`config.mk`:
```
export PLATFORM = asap7
export DESIGN_NAME = demux7to14
export DESIGN_NICKNAME = d
export VERILOG_FILES = /design/src/rtl/demux7to14.sv
export SDC_FILE = /design/constraint.sdc
export NUM_CORES = 1
export LEC_CHECK = 0
export BUFFER_PORTS_ARGS = -buffer_cell BUFx2_ASAP7_75t_R
export CELL_PAD_IN_SITES_DETAIL_PLACEMENT = 1
export CELL_PAD_IN_SITES_GLOBAL_PLACEMENT = 2
export CORE_UTILIZATION = 34
export CORNER = WC
export CTS_CLUSTER_SIZE = 28
export DETAILED_ROUTE_END_ITERATION = 6
export PLACE_DENSITY_LB_ADDON = 0.3
export SYNTH_ARGS = -nofsm -noshare
export SYNTH_HDL_FRONTEND = slang
export SYNTH_SLANG_ARGS = --single-unit
```
`constraint.sdc`:
```
# times in ps, capacitances in fF
create_clock -name clk -period 630 [get_ports clk]
set_input_delay 126 -clock clk [delete_from_list [all_inputs] [get_ports clk]]
set_output_delay 126 -clock clk [all_outputs]
set_load 3 [all_outputs]
```
`src/rtl/demux7to14.sv`:
```
// Registered 1-to-2 word demultiplexer: steers a tagged 7-bit stream into
// lanes A/B and presents each completed pair with valid/ready handshakes.
module demux7to14 #(
  parameter int unsigned W  = 7,
  parameter int unsigned CW = 8
) (
  input  logic          clk,
  input  logic          rst,
  input  logic          in_valid,
  output logic          in_ready,
  input  logic [W-1:0]  in_data,
  input  logic          in_sel,
  output logic          out_valid,
  input  logic          out_ready,
  output logic [W-1:0]  out_a,
  output logic [W-1:0]  out_b,
  output logic [CW-1:0] pair_cnt,
  output logic          dup_stall
);

  typedef enum logic [1:0] {EMPTY, GOT_A, GOT_B, FULL} state_t;

  state_t state_q, state_d;
  logic   in_acc, out_acc;

  assign in_acc  = in_valid & in_ready;
  assign out_acc = out_valid & out_ready;

  always_ff @(posedge clk) begin
    if (rst) state_q <= EMPTY;
    else     state_q <= state_d;
  end

  // In GOT_A/GOT_B an accept implies the opposite lane, so it always completes the pair.
  always_comb begin
    state_d = state_q;
    unique case (state_q)
      EMPTY:        if (in_acc) state_d = in_sel ? GOT_B : GOT_A;
      GOT_A, GOT_B: if (in_acc) state_d = FULL;
      FULL: begin
        if (out_acc) begin
          if (in_acc) state_d = in_sel ? GOT_B : GOT_A;
          else        state_d = EMPTY;
        end
      end
      default:      state_d = EMPTY;
    endcase
  end

  always_comb begin
    out_valid = (state_q == FULL);
    in_ready  = 1'b1;
    if (!rst) begin
      unique case (state_q)
        EMPTY:   in_ready = 1'b1;
        GOT_A:   in_ready = in_sel;
        GOT_B:   in_ready = ~in_sel;
        FULL:    in_ready = out_ready;
        default: in_ready = 1'b1;
      endcase
    end
  end

  always_ff @(posedge clk) begin
    if (rst) begin
      out_a     <= '0;
      out_b     <= '0;
      pair_cnt  <= '0;
      dup_stall <= 1'b0;
    end else begin
      if (in_acc && !in_sel) out_a <= in_data;
      if (in_acc &&  in_sel) out_b <= in_data;
      if (out_acc)           pair_cnt <= pair_cnt + CW'(1);
      dup_stall <= in_valid & ~in_ready;
    end
  end

endmodule

```
==> results.env, run 1 <==
MAX-CAP-VIOLATIONS=0
CTS_REPAIR_RESIZE_COUNT=0
HOLD_VIOL=0
WORST_HOLD_PATH_TYPE='input port to flip-flop'
LAYOUT_CELL_SHARE_WITH_DRIVE_STRENGTH_BEYOND_1=0.341
POWER_LEAKAGE_uW=0.269
CTS_BUFFERS=3
CELL_TYPES_WITH_THE_HIGHEST_COUNTS_AFTER_SYNTHESIS='INVx1 (30), DFFHQNx1 (25), NOR2x1 (17), AO21x1 (16), AND4x1 (14)'
R2R.WORST_PATH.CELLS=4
VDD.IR_DROP.WORST_uV=825
UTILIZATION=0.426
R2R_START='state_q[0]$_SDFFE_PP0P_'
INITIAL_UTILIZATION=0.348
CTS.HOLD.BUFFERS_ADDED=0
IO-PIN-COUNT=37
FMAX_MHz=1970
ROUTABILITYCONGESTION=0.499
LAYOUT_MIN_CYCLE_TIME_PS=509
R2R_SLACK_PS=234
NETLIST_TOP_CELLS_AREA='DFFHQNx1 (42%), NOR2x1 (8.6%), AND4x1 (8.3%), AO21x1 (8.1%), INVx1 (7.6%)'
LAYOUT-AREA-OVERHEAD-VS-SYNTH_PCT=22.5
SETUP.WORST_PATH.START_CLASS='flip-flop'
PLACEDINSTANCEAREA_UM2=20.9
CTS_MAX_LEVEL=1
GR-TOTAL-OVERFLOW=0
NUMBER_OF_POST_CTS_SETUP_REPAIR_BUFFERS=0
HOLD-PATH-CELL-COUNT=3
VIA_COUNT=1243
PWR_DENSITY_CELL_mW_PER_MM2=3130
TRITONCTS='done'
CRITICAL_PATH_ARRIVAL_PS=383
TIMING_MAX_TRANSITION_VIOLATIONS_FINAL=0
SYNTH_SIMPLE_GATE_AREA_FRAC=0.278
PATH_MAX_FANOUT=8
NUMBER_OF_INSTANCES_IN_THE_SYNTHESIZED_NETLIST=143
SYNTH_FP_NETS=155
POST-SYNTH-TOP-AREA-CELL='DFFHQNx1'
TIMING.CRITICAL_PATH.MAX_DELAY_FAMILY='flip-flops'
FP.COREAREA_UM2=49.7
CLOCK_TREE.BUFFER_DEPTH=2
STD_CELL_ROWS=26
WORST_SETUP_PATH_END_KIND='output pin'
CRIT_CHAIN='AND2x2, AO221x2, OR2x2, BUFx2'
CTS.SINKS=25
CLOCKROOTBUFFER='BUFx2'
FIRST_GLOBAL_VIAS=1323
POST-ROUTE-PERIOD-UTIL=0.808
SYNTHDISTINCTLIBCELLS=21
WORST_SKEW_PAIR.LATE_LATENCY_PS=73
WORST-SETUP-PATH-TYPE='flip-flop to output pin'
DPL.HPWL_UM=274
FIRST_PASS_ITERS=3
CP_MAX_STAGE_CELL='DFFHQNx1'
CP_DATA_REQUIRED_TIME_PS=504
TIMING.HOLD.WORST.START='in_valid'
SYN-MEAN-INSTANCE-AREA_UM2=0.121
SYNTHESIS.YOSYS.WARNINGS=1
PORT_BUFFERS=36
SETUP_VIOLATIONS=0
RSZ0062_AT_GRT='false'
ANTENNA_VIOLATING_NETS_POST_ROUTE=0
WIRELENGTH_UM=355
BUFFERS_PLUS_INVERTERS_ON_THE_WORST_SETUP_PATH=1
ANTENNA-DIODE-COUNT=0
FINALCLOCKSKEW_PS=6.22
LARGEST_NET_DEGREE_AT_THE_START_OF_GLOBAL_ROUTING=22
DR.FIRST_ITER.DRC_COUNT=15
FIN_NETS=189
VIAS_PER_CELL=5.45
MAPPEDNETLISTAREA_UM2=17.3
LAYOUT.CELL_AREA.NON_FILLER_UM2=21.2
SHARE_OF_FLIP_FLOPS_WITH_AN_ASYNCHRONOUS_SET_OR_RESET=0
DIE_AREA_UM2=83.3
FIN_SETUP_TNS_PS=0
RELSLEWSLACK=0.350
SYNTH_LARGEST_TYPE_AREA_FRACTION=0.422
YOSYSSEQAREASHARE=0.422
MIN_DELAY_WORST_ENDPOINT='dup_stall$_SDFF_PP0_'
STATUS='finished, final reports clean'
DIE_WIDTH_UM=9.13
CLK_PIN_SLEW_WORST_SETUP_HOLD_PATHS_PS=66
YS_FF_LATCH=25
CP_SLOWEST_STAGE_DELAY_PS=127
POST_DRT_WL_PER_CELL_UM=1.56
OVERALL_GLOBAL_ROUTING_RESOURCE_USAGE=0.0548
POST-ROUTE-DRC-COUNT=0
SYNTH_COMPOUND_AREA_FRAC=0.151
FP.DIEH_UM=9.13
SYNTH_ADDER_AREA_SHARE=0
SYNTH_XOR_XNOR_AREA_SHARE=0.0372
SYNTHMOSTINSTANTIATEDCELL='INVx1'
R2R_END='pair_cnt[7]$_SDFFE_PP0P_'
DOMINANTREGCELLSYNTH='DFFHQNx1'
FIRST_PASS_GRT_WIRE_LENGTH_UM=602
SYNTH_COMB_AREA_LEADER='simple AND/OR/NAND/NOR gates'
WORST-SLEW-PIN-TRANSITION_PS=208
[area by class of cell]
cell class                      instances  area, µm²
Clock buffer                            4      0.292
Fill cell                             341       28.5
Inverter                               30       1.31
Multi-Input combinational cell         80       8.05
Sequential cell                        25       7.29
Tap cell                               52       1.52
Timing Repair Buffer                   37       2.70
[how the worst max path moves through the flow]
stage / startpoint / to / slack, ps / cells after the start
6_report: state_q[1]$_SDFFE_PP0P_ / in_ready / 121 / 4
5_1_grt: state_q[1]$_SDFFE_PP0P_ / in_ready / 107 / 4
4_1_cts: state_q[1]$_SDFFE_PP0P_ / in_ready / 119 / 4
3_5_place_dp: in_sel / in_ready / 189 / 5
3_3_place_gp: in_sel / in_ready / 189 / 5
2_1_floorplan: state_q[0]$_SDFFE_PP0P_ / in_ready / 219 / 4
[kinds of logic after synthesis]
kind of cell / Yosys count
AO/OA/AOI/OAI: 26
AND/OR/NAND/NOR: 50
XOR/XNOR: 4
flip-flops: 25
buffers and inverters: 38
[state kept, by name, indices dropped and copies added (netlist names)]
| signal | flops |
|---|---|
| out_a | 7 |
| pair_cnt | 8 |
| out_b | 7 |
| dup_stall | 1 |
| state_q | 2 |
[tightest hold or removal path, cell delays in order]
cell    delay [ps]
BUFx2           26
INVx1           14
NOR2x1          15
[layout by cell type, fill, tap and decap left out, types with 4 or more instances in the layout]
cell type	count
AO21x1	16
AND4x1	14
NOR2x1	17
XNOR2x2	4
DFFHQNx1	25
OAI21x1	6
INVx1	30
AND2x2	7
BUFx2	41
[stage by stage]
step / worst slack (ps) / cells / power (µW) / hold WS, ps
after floorplan: 219 / 143 / 48.8 / 103
after global placement: 189 / 224 / 51.7 / 105
after detailed placement: 189 / 224 / 51.8 / 110
after CTS: 119 / 228 / 66.7 / 74.7
after global routing: 107 / 228 / 68.4 / 75.9
final: 121 / 228 / 66.2 / 75.3
[power by group]
part,internal (µW),switching [µW],total (µW)
sequential,38.6,1.17,39.8
combinational,4.12,5.98,10.3
clock,5.06,11.0,16.1
total,47.7,18.2,66.2
[routing by layer]
metal  wire length, µm  global-route usage  share of wire  up-vias
M1                   -                   -              -      530
M2                 157               0.123           0.44      643
M3                 157               0.102           0.44       48
M4                  22              0.0201          0.062       22
M5                  17              0.0220          0.048        0
M6                   0                   0              0        0
M7                   0                   0              0        -
(Power assumes the default switching activity.)
==> inputs of run 2 (changes only) <==
--- a/config.mk
+++ b/config.mk
@@ -8,7 +8,7 @@
 export BUFFER_PORTS_ARGS = -buffer_cell BUFx2_ASAP7_75t_R
 export CELL_PAD_IN_SITES_DETAIL_PLACEMENT = 1
 export CELL_PAD_IN_SITES_GLOBAL_PLACEMENT = 2
-export CORE_UTILIZATION = 34
+export CORE_UTILIZATION = 32
 export CORNER = WC
 export CTS_CLUSTER_SIZE = 28
 export DETAILED_ROUTE_END_ITERATION = 6
==> constraint.sdc (replaced) <==
# times in ps, capacitances in fF
create_clock -name clk -period 523 [get_ports clk]
set_input_delay 104.6 -clock clk [delete_from_list [all_inputs] [get_ports clk]]
set_output_delay 104.6 -clock clk [all_outputs]
set_load 3 [all_outputs]
==> results.env, run 2 (same netlist as run 1, synthesis figures left out) <==
STATUS='finished, final reports clean'
R2R_END='pair_cnt[7]$_SDFFE_PP0P_'
MIN_DELAY_WORST_ENDPOINT='dup_stall$_SDFF_PP0_'
TIMING_MAX_TRANSITION_VIOLATIONS_FINAL=0  # unchanged
VIAS_PER_CELL=5.53  # +1.4%
VDD.IR_DROP.WORST_uV=793  # -3.9%
TRITONCTS='done'
WORST-SETUP-PATH-TYPE='flip-flop to output pin'
HOLD-PATH-CELL-COUNT=3  # unchanged
DIE_AREA_UM2=87.3  # +4.9%
CTS.SINKS=25  # unchanged
PWR_DENSITY_CELL_mW_PER_MM2=3990  # +27%
FIRST_PASS_ITERS=3  # unchanged
MOSTFREQUENTLAYOUTCELLS='BUFx2 (40), INVx1 (30), DFFHQNx1 (25), NOR2x1 (17), AO21x1 (16)'
FIN_TOTAL_PWR_uW=84.9  # +28%
HOLD_VIOL=0  # unchanged
POWER_SWITCHING_SHARE=0.262  # -0.0123
NUMBER_OF_POST_CTS_SETUP_REPAIR_BUFFERS=0  # unchanged
LARGEST_NET_DEGREE_AT_THE_START_OF_GLOBAL_ROUTING=22  # unchanged
FP.DIEH_UM=9.34  # +2.4%
CTS_REPAIR_RESIZE_COUNT=0  # unchanged
WORST_HOLD_PATH_TYPE='input port to flip-flop'
POWER_LEAKAGE_uW=0.273  # +1.2%
LARGEST_REGISTER_FFS=8  # unchanged
CRIT_PATH_START='state_q[1]$_SDFFE_PP0P_'
REG_TOP3='pair_cnt x8, out_a x7, out_b x7'
GR-TOTAL-OVERFLOW=0  # unchanged
DR.FIRST_ITER.DRC_COUNT=36  # +21
CTS_BUFFERS=3  # unchanged
R2R_SLACK_PS=125  # -109 ps
OVERALL_GLOBAL_ROUTING_RESOURCE_USAGE=0.0513  # -0.00342
ANTENNA-DIODE-COUNT=0  # unchanged
WL_M3_UM=151  # -3.8%
SETUP_VIOLATIONS=0  # unchanged
POWER.NET_SWITCHING_uW=22.3  # +23%
RELSLEWSLACK=0.348  # -0.00176
CLK_PIN_SLEW_WORST_SETUP_HOLD_PATHS_PS=70  # +4 ps
LAYOUT_MIN_CYCLE_TIME_PS=488
R2R_START='state_q[0]$_SDFFE_PP0P_'
ROUTABILITYCONGESTION=0.502  # +0.44%
ANTENNA_VIOLATING_NETS_POST_ROUTE=0  # unchanged
DPL.HPWL_UM=270  # -1.5%
PATH_MAX_FANOUT=8  # unchanged
WORST_SKEW_PAIR.LATE_LATENCY_PS=74  # about the same
MAX-CAP-VIOLATIONS=0  # unchanged
FIN_NETS=189  # unchanged
R2R.WORST_PATH.CELLS=4  # unchanged
VIA_COUNT=1261  # +1.4%
REGISTER_WITH_THE_HIGHEST_FLOP_COUNT='pair_cnt'
LAYOUT-AREA-OVERHEAD-VS-SYNTH_PCT=23.3
WIRELENGTH_UM=348  # -2.0%
CRITICAL_PATH_ARRIVAL_PS=383  # about the same
LAYOUT_COMMONEST_CELL='BUFx2'
TIMING.HOLD.WORST.START='in_valid'
POWER_FRAC_COMB=0.146  # -0.010
WORST_SETUP_PATH_END_KIND='output pin'
DR_TOP_LAYER='M5'
M4WIRELENGTH_UM=23  # +4.5%
IO-PIN-COUNT=37  # unchanged
CLOCKROOTBUFFER='BUFx2'
WORST-SLEW-PIN-TRANSITION_PS=209  # +0.562 ps
POST_DRT_WL_PER_CELL_UM=1.53  # -2.0%
FIRST_PASS_GRT_WIRE_LENGTH_UM=583  # -3.2%
PWR-SHARE-SEQ=0.565  # -0.036
ROUTE.LAYER.M2.WL_UM=152  # -3.2%
RSZ0062_AT_GRT='false'
POST-ROUTE-PERIOD-UTIL=0.932
FMAX_MHz=2050
FP.COREAREA_UM2=51.2  # +3.1%
POST-ROUTE-DRC-COUNT=0  # unchanged
POWER.SHARE.CLOCK=0.289  # +0.046
CLOCK_TREE.BUFFER_DEPTH=2  # unchanged
FIRST_GLOBAL_VIAS=1305  # -1.4%
SETUP.WORST_PATH.START_CLASS='flip-flop'
P_INT_uW=62.4  # +31%
CP_DATA_REQUIRED_TIME_PS=418  # -86 ps
STD_CELL_ROWS=26  # unchanged
FINALCLOCKSKEW_PS=3.65  # -2.56 ps
CTS.HOLD.BUFFERS_ADDED=0  # unchanged
CTS_MAX_LEVEL=1  # unchanged
LAYOUT_CELL_SHARE_WITH_DRIVE_STRENGTH_BEYOND_1=0.341  # unchanged
DIE_WIDTH_UM=9.34  # +2.4%
INITIAL_UTILIZATION=0.337  # -0.0103
PORT_BUFFERS=36  # unchanged
FIN_SETUP_TNS_PS=0  # unchanged
==> run 2: per-layer routing <==
layer,global-route usage,vias up
M3,0.0932,59
M6,0,0
M1,-,530
M2,0.115,647
M7,0,-
M5,0.0235,0
M4,0.0202,25
==> run 2: critical path: stages, from the launching register on <==
cell and delay [ps]:
DFFHQNx1 126, AND2x2 52, AO221x2 53, OR2x2 40
BUFx2 38
==> run 2: metrics by stage <==
step	hold slack [ps]	area, µm²	util	std cells	setup slack (ps)
5_1_grt	47.9	21.3	0.416	228	20.7
6_report	50.0	21.3	0.416	228	35.5
3_5_place_dp	108	20.9	0.408	224	125
2_1_floorplan	103	17.3	-	143	134
4_1_cts	49.4	21.3	0.416	228	32.2
3_3_place_gp	107	20.9	0.408	224	126
==> run 2: power by group through the flow <==
stage	Combinational, µW	Sequential [µW]	Clock (µW)
2_1_floorplan	9.30	49.4	0
3_3_place_gp	12.5	49.7	0
3_5_place_dp	12.5	49.8	0
4_1_cts	12.6	48.0	25.1
5_1_grt	13.1	48.1	26.2
6_report	12.4	47.9	24.6
==> run 2: how the worst max path moves through the flow <==
stage / endpoint / slack [ps] / cells after the start
2_1_floorplan: in_ready / 134 / 4
3_3_place_gp: in_ready / 126 / 5
3_5_place_dp: in_ready / 125 / 5
4_1_cts: in_ready / 32 / 4
5_1_grt: in_ready / 21 / 4
6_report: in_ready / 35 / 4
==> run 2: final cells by class <==
type / instances / area (µm²)
sequential: 25 / 7.29
timing repair buffer: 37 / 2.70
fill: 352 / 29.9
clock buffer: 4 / 0.423
inverter: 30 / 1.31
tap: 52 / 1.52
multi-input combinational: 80 / 8.05
==> inputs of run 3 (changes only) <==
--- a/config.mk
+++ b/config.mk
@@ -5,13 +5,13 @@
 export SDC_FILE = /design/constraint.sdc
 export NUM_CORES = 1
 export LEC_CHECK = 0
-export BUFFER_PORTS_ARGS = -buffer_cell BUFx2_ASAP7_75t_R
 export CELL_PAD_IN_SITES_DETAIL_PLACEMENT = 1
 export CELL_PAD_IN_SITES_GLOBAL_PLACEMENT = 2
-export CORE_UTILIZATION = 32
+export CORE_UTILIZATION = 37
 export CORNER = WC
 export CTS_CLUSTER_SIZE = 28
 export DETAILED_ROUTE_END_ITERATION = 6
+export DONT_BUFFER_PORTS = 1
 export PLACE_DENSITY_LB_ADDON = 0.3
 export SYNTH_ARGS = -nofsm -noshare
 export SYNTH_HDL_FRONTEND = slang
==> results.env, run 3 (same netlist as run 1, synthesis figures left out) <==
POWER.SHARE.CLOCK=0.253  # -0.036
GRTUSAGEM4=0.0266  # +0.00646
MAX-CAP-VIOLATIONS=0  # unchanged
RELSLEWSLACK=0.378  # +0.0297
SETUP.WORST_PATH.START_CLASS='flip-flop'
MIN_DELAY_WORST_ENDPOINT='state_q[1]$_SDFFE_PP0P_'
PATH_MAX_FANOUT=8  # unchanged
CP_MAX_STAGE_CELL='DFFHQNx1'
CLOCKROOTBUFFER='BUFx2'
FIN_SETUP_TNS_PS=0  # unchanged
IO-PIN-COUNT=37  # unchanged
PWR-SHARE-SEQ=0.637  # +0.072
FP.COREAREA_UM2=45.9  # -10%
DIE_AREA_UM2=78.0  # -11%
POWER_SWITCHING_SHARE=0.261  # -0.00110
CTS_BUFFERS=3  # unchanged
BUFFERS_PLUS_INVERTERS_ON_THE_WORST_SETUP_PATH=0  # -1
FIRST_GLOBAL_VIAS=1148  # -12%
MOSTFREQUENTLAYOUTCELLS='INVx1 (30), DFFHQNx1 (25), NOR2x1 (17), AO21x1 (16), AND4x1 (14)'
FIN_WORST_HOLD_SLACK_PS=7.04  # -42.9 ps
R2R.WORST_PATH.CELLS=4  # unchanged
HOLD-PATH-CELL-COUNT=1  # -2
SETUP_VIOLATIONS=0  # unchanged
FIN_NETS=152  # -20%
CTS.HOLD.BUFFERS_ADDED=0  # unchanged
FP.DIEH_UM=8.83  # -5.5%
LAYOUT_CELL_SHARE_WITH_DRIVE_STRENGTH_BEYOND_1=0.165  # -0.175
R2R_SLACK_PS=127  # about the same
GRT-BUSIEST-LAYER='M2'
TRITONCTS='done'
RSZ0062_AT_GRT='false'
DR.FIRST_ITER.DRC_COUNT=7  # -81%
PWR_DENSITY_CELL_mW_PER_MM2=4090  # +2.5%
PORT_BUFFERS=0  # -100%
WORST_HOLD_PATH_TYPE='input port to flip-flop'
GRT.M3_USAGE=0.0969  # +0.00365
POWER_FRAC_COMB=0.110  # -0.036
GR-TOTAL-OVERFLOW=0  # unchanged
FILLERS=304  # -14%
M2_TRACK_DEMAND_OVER_RESOURCE_IN_GLOBAL_ROUTING=0.120  # +0.00501
MULTI_INPUT_COMB_AREA_UM2=8.05  # unchanged
STD_CELL_ROWS=25  # -3.8%
WORST_SETUP_PATH_END_KIND='output pin'
LARGEST_REGISTER_FFS=8  # unchanged
LARGEST_NET_DEGREE_AT_THE_START_OF_GLOBAL_ROUTING=23  # +4.5%
STATUS='finished, final reports clean'
WIRELENGTH_UM=323  # -7.2%
LAYOUT-AREA-OVERHEAD-VS-SYNTH_PCT=6.59
CRITICAL_PATH_ARRIVAL_PS=377  # -6 ps
TIMING_MAX_TRANSITION_VIOLATIONS_FINAL=0  # unchanged
CP_DATA_REQUIRED_TIME_PS=418  # about the same
POST-ROUTE-DRC-COUNT=0  # unchanged
NUMBER_OF_POST_CTS_SETUP_REPAIR_BUFFERS=0  # unchanged
CTS_MAX_LEVEL=1  # unchanged
FINALCLOCKSKEW_PS=7.02  # +3.36 ps
POST-ROUTE-PERIOD-UTIL=0.920  # -0.0121
POST_DRT_WL_PER_CELL_UM=1.71  # +12%
CP_SLOWEST_STAGE_DELAY_PS=127  # about the same
CRIT_CHAIN='NOR2x1, AO221x2, OR2x2'
ANTENNA_VIOLATING_NETS_POST_ROUTE=0  # unchanged
VDD.IR_DROP.WORST_uV=1120  # +41%
WORST-SETUP-PATH-TYPE='flip-flop to output pin'
CLOCK_TREE.BUFFER_DEPTH=2  # unchanged
VIAS_PER_CELL=6.02  # +8.9%
FIRST_PASS_ITERS=2  # -1
FMAX_MHz=2080  # +1.3%
CTS_REPAIR_RESIZE_COUNT=0  # unchanged
POWER_LEAKAGE_uW=0.209  # -23%
OVERALL_GLOBAL_ROUTING_RESOURCE_USAGE=0.0543  # +0.00293
CLK_PIN_SLEW_WORST_SETUP_HOLD_PATHS_PS=65  # -5 ps
VIA_COUNT=1138  # -9.8%
LAYOUT_MIN_CYCLE_TIME_PS=481  # -6.32 ps
INITIAL_UTILIZATION=0.376  # +0.0386
ANTENNA-DIODE-COUNT=0  # unchanged
R2R_END='pair_cnt[7]$_SDFFE_PP0P_'
REG_TOP3='pair_cnt x8, out_a x7, out_b x7'
POWER.NET_SWITCHING_uW=19.7  # -12%
TIMING.CRITICAL_PATH.MAX_DELAY_FAMILY='flip-flops'
TIMING.HOLD.WORST.START='rst'
WORST-SLEW-PIN-TRANSITION_PS=199  # -9.51 ps
HOLD_VIOL=0  # unchanged
DIE_WIDTH_UM=8.83  # -5.5%
P_INT_uW=55.4  # -11%
R2R_START='state_q[0]$_SDFFE_PP0P_'
CTS.SINKS=25  # unchanged
WORST_SKEW_PAIR.LATE_LATENCY_PS=73  # about the same
LAYOUT_COMMONEST_CELL='INVx1'
ROUTABILITYCONGESTION=0.513  # +2.2%
DPL.HPWL_UM=245  # -9.3%
LAYOUT.AREA.SEQ_UM2=7.29  # unchanged
FIRST_PASS_GRT_WIRE_LENGTH_UM=535  # -8.2%
REGISTER_WITH_THE_HIGHEST_FLOP_COUNT='pair_cnt'
-- run 3: changes by cell type in the layout (fill, tap and decap cells not counted), sizes merged --
cell  delta
BUF     -37
-- run 3: layer usage --
| layer | up-vias | routed length [µm] |
|---|---|---|
| M7 | - | 0 |
| M6 | 0 | 0 |
| M5 | 0 | 19 |
| M4 | 23 | 32 |
| M3 | 66 | 132 |
| M2 | 593 | 139 |
| M1 | 456 | - |
-- run 3: power by group through the flow --
stage               clock, µW  sequential (µW)  combinational, µW
floorplan                   0             49.4               9.30
global placement            0             49.7               8.37
detailed placement          0             49.8               8.39
CTS                      19.5             47.9               8.43
global route             20.5             48.1               8.85
finish                   19.1             47.9               8.29
-- run 3: worst max-delay path by stage --
stage	startpoint	depth (start not counted)	slack [ps]	end
floorplan	state_q[0]$_SDFFE_PP0P_	4	134	in_ready
global placement	state_q[0]$_SDFFE_PP0P_	4	138	pair_cnt[7]$_SDFFE_PP0P_
detailed placement	state_q[0]$_SDFFE_PP0P_	4	132	pair_cnt[7]$_SDFFE_PP0P_
CTS	state_q[1]$_SDFFE_PP0P_	3	41	in_ready
global route	state_q[1]$_SDFFE_PP0P_	3	28	in_ready
finish	state_q[1]$_SDFFE_PP0P_	3	42	in_ready
-- run 3: per-stage QoR --
stage               instances   util  setup slack [ps]  instance area [µm²]  total power, µW
floorplan                 143      -               134                 17.3             58.7
finish                    189  0.401              41.8                 18.4             75.2
global route              189  0.401              27.9                 18.4             77.5
global placement          185  0.394               138                 18.1             58.1
detailed placement        185  0.394               132                 18.1             58.2
CTS                       189  0.401              40.7                 18.4             75.9
-- run 3: area by class of cell --
| class | count | area share |
|---|---|---|
| Multi-Input combinational cell | 80 | 0.437 |
| Sequential cell | 25 | 0.396 |
| Tap cell | 50 | 0.0792 |
| Inverter | 30 | 0.0713 |
| Clock buffer | 4 | 0.0158 |
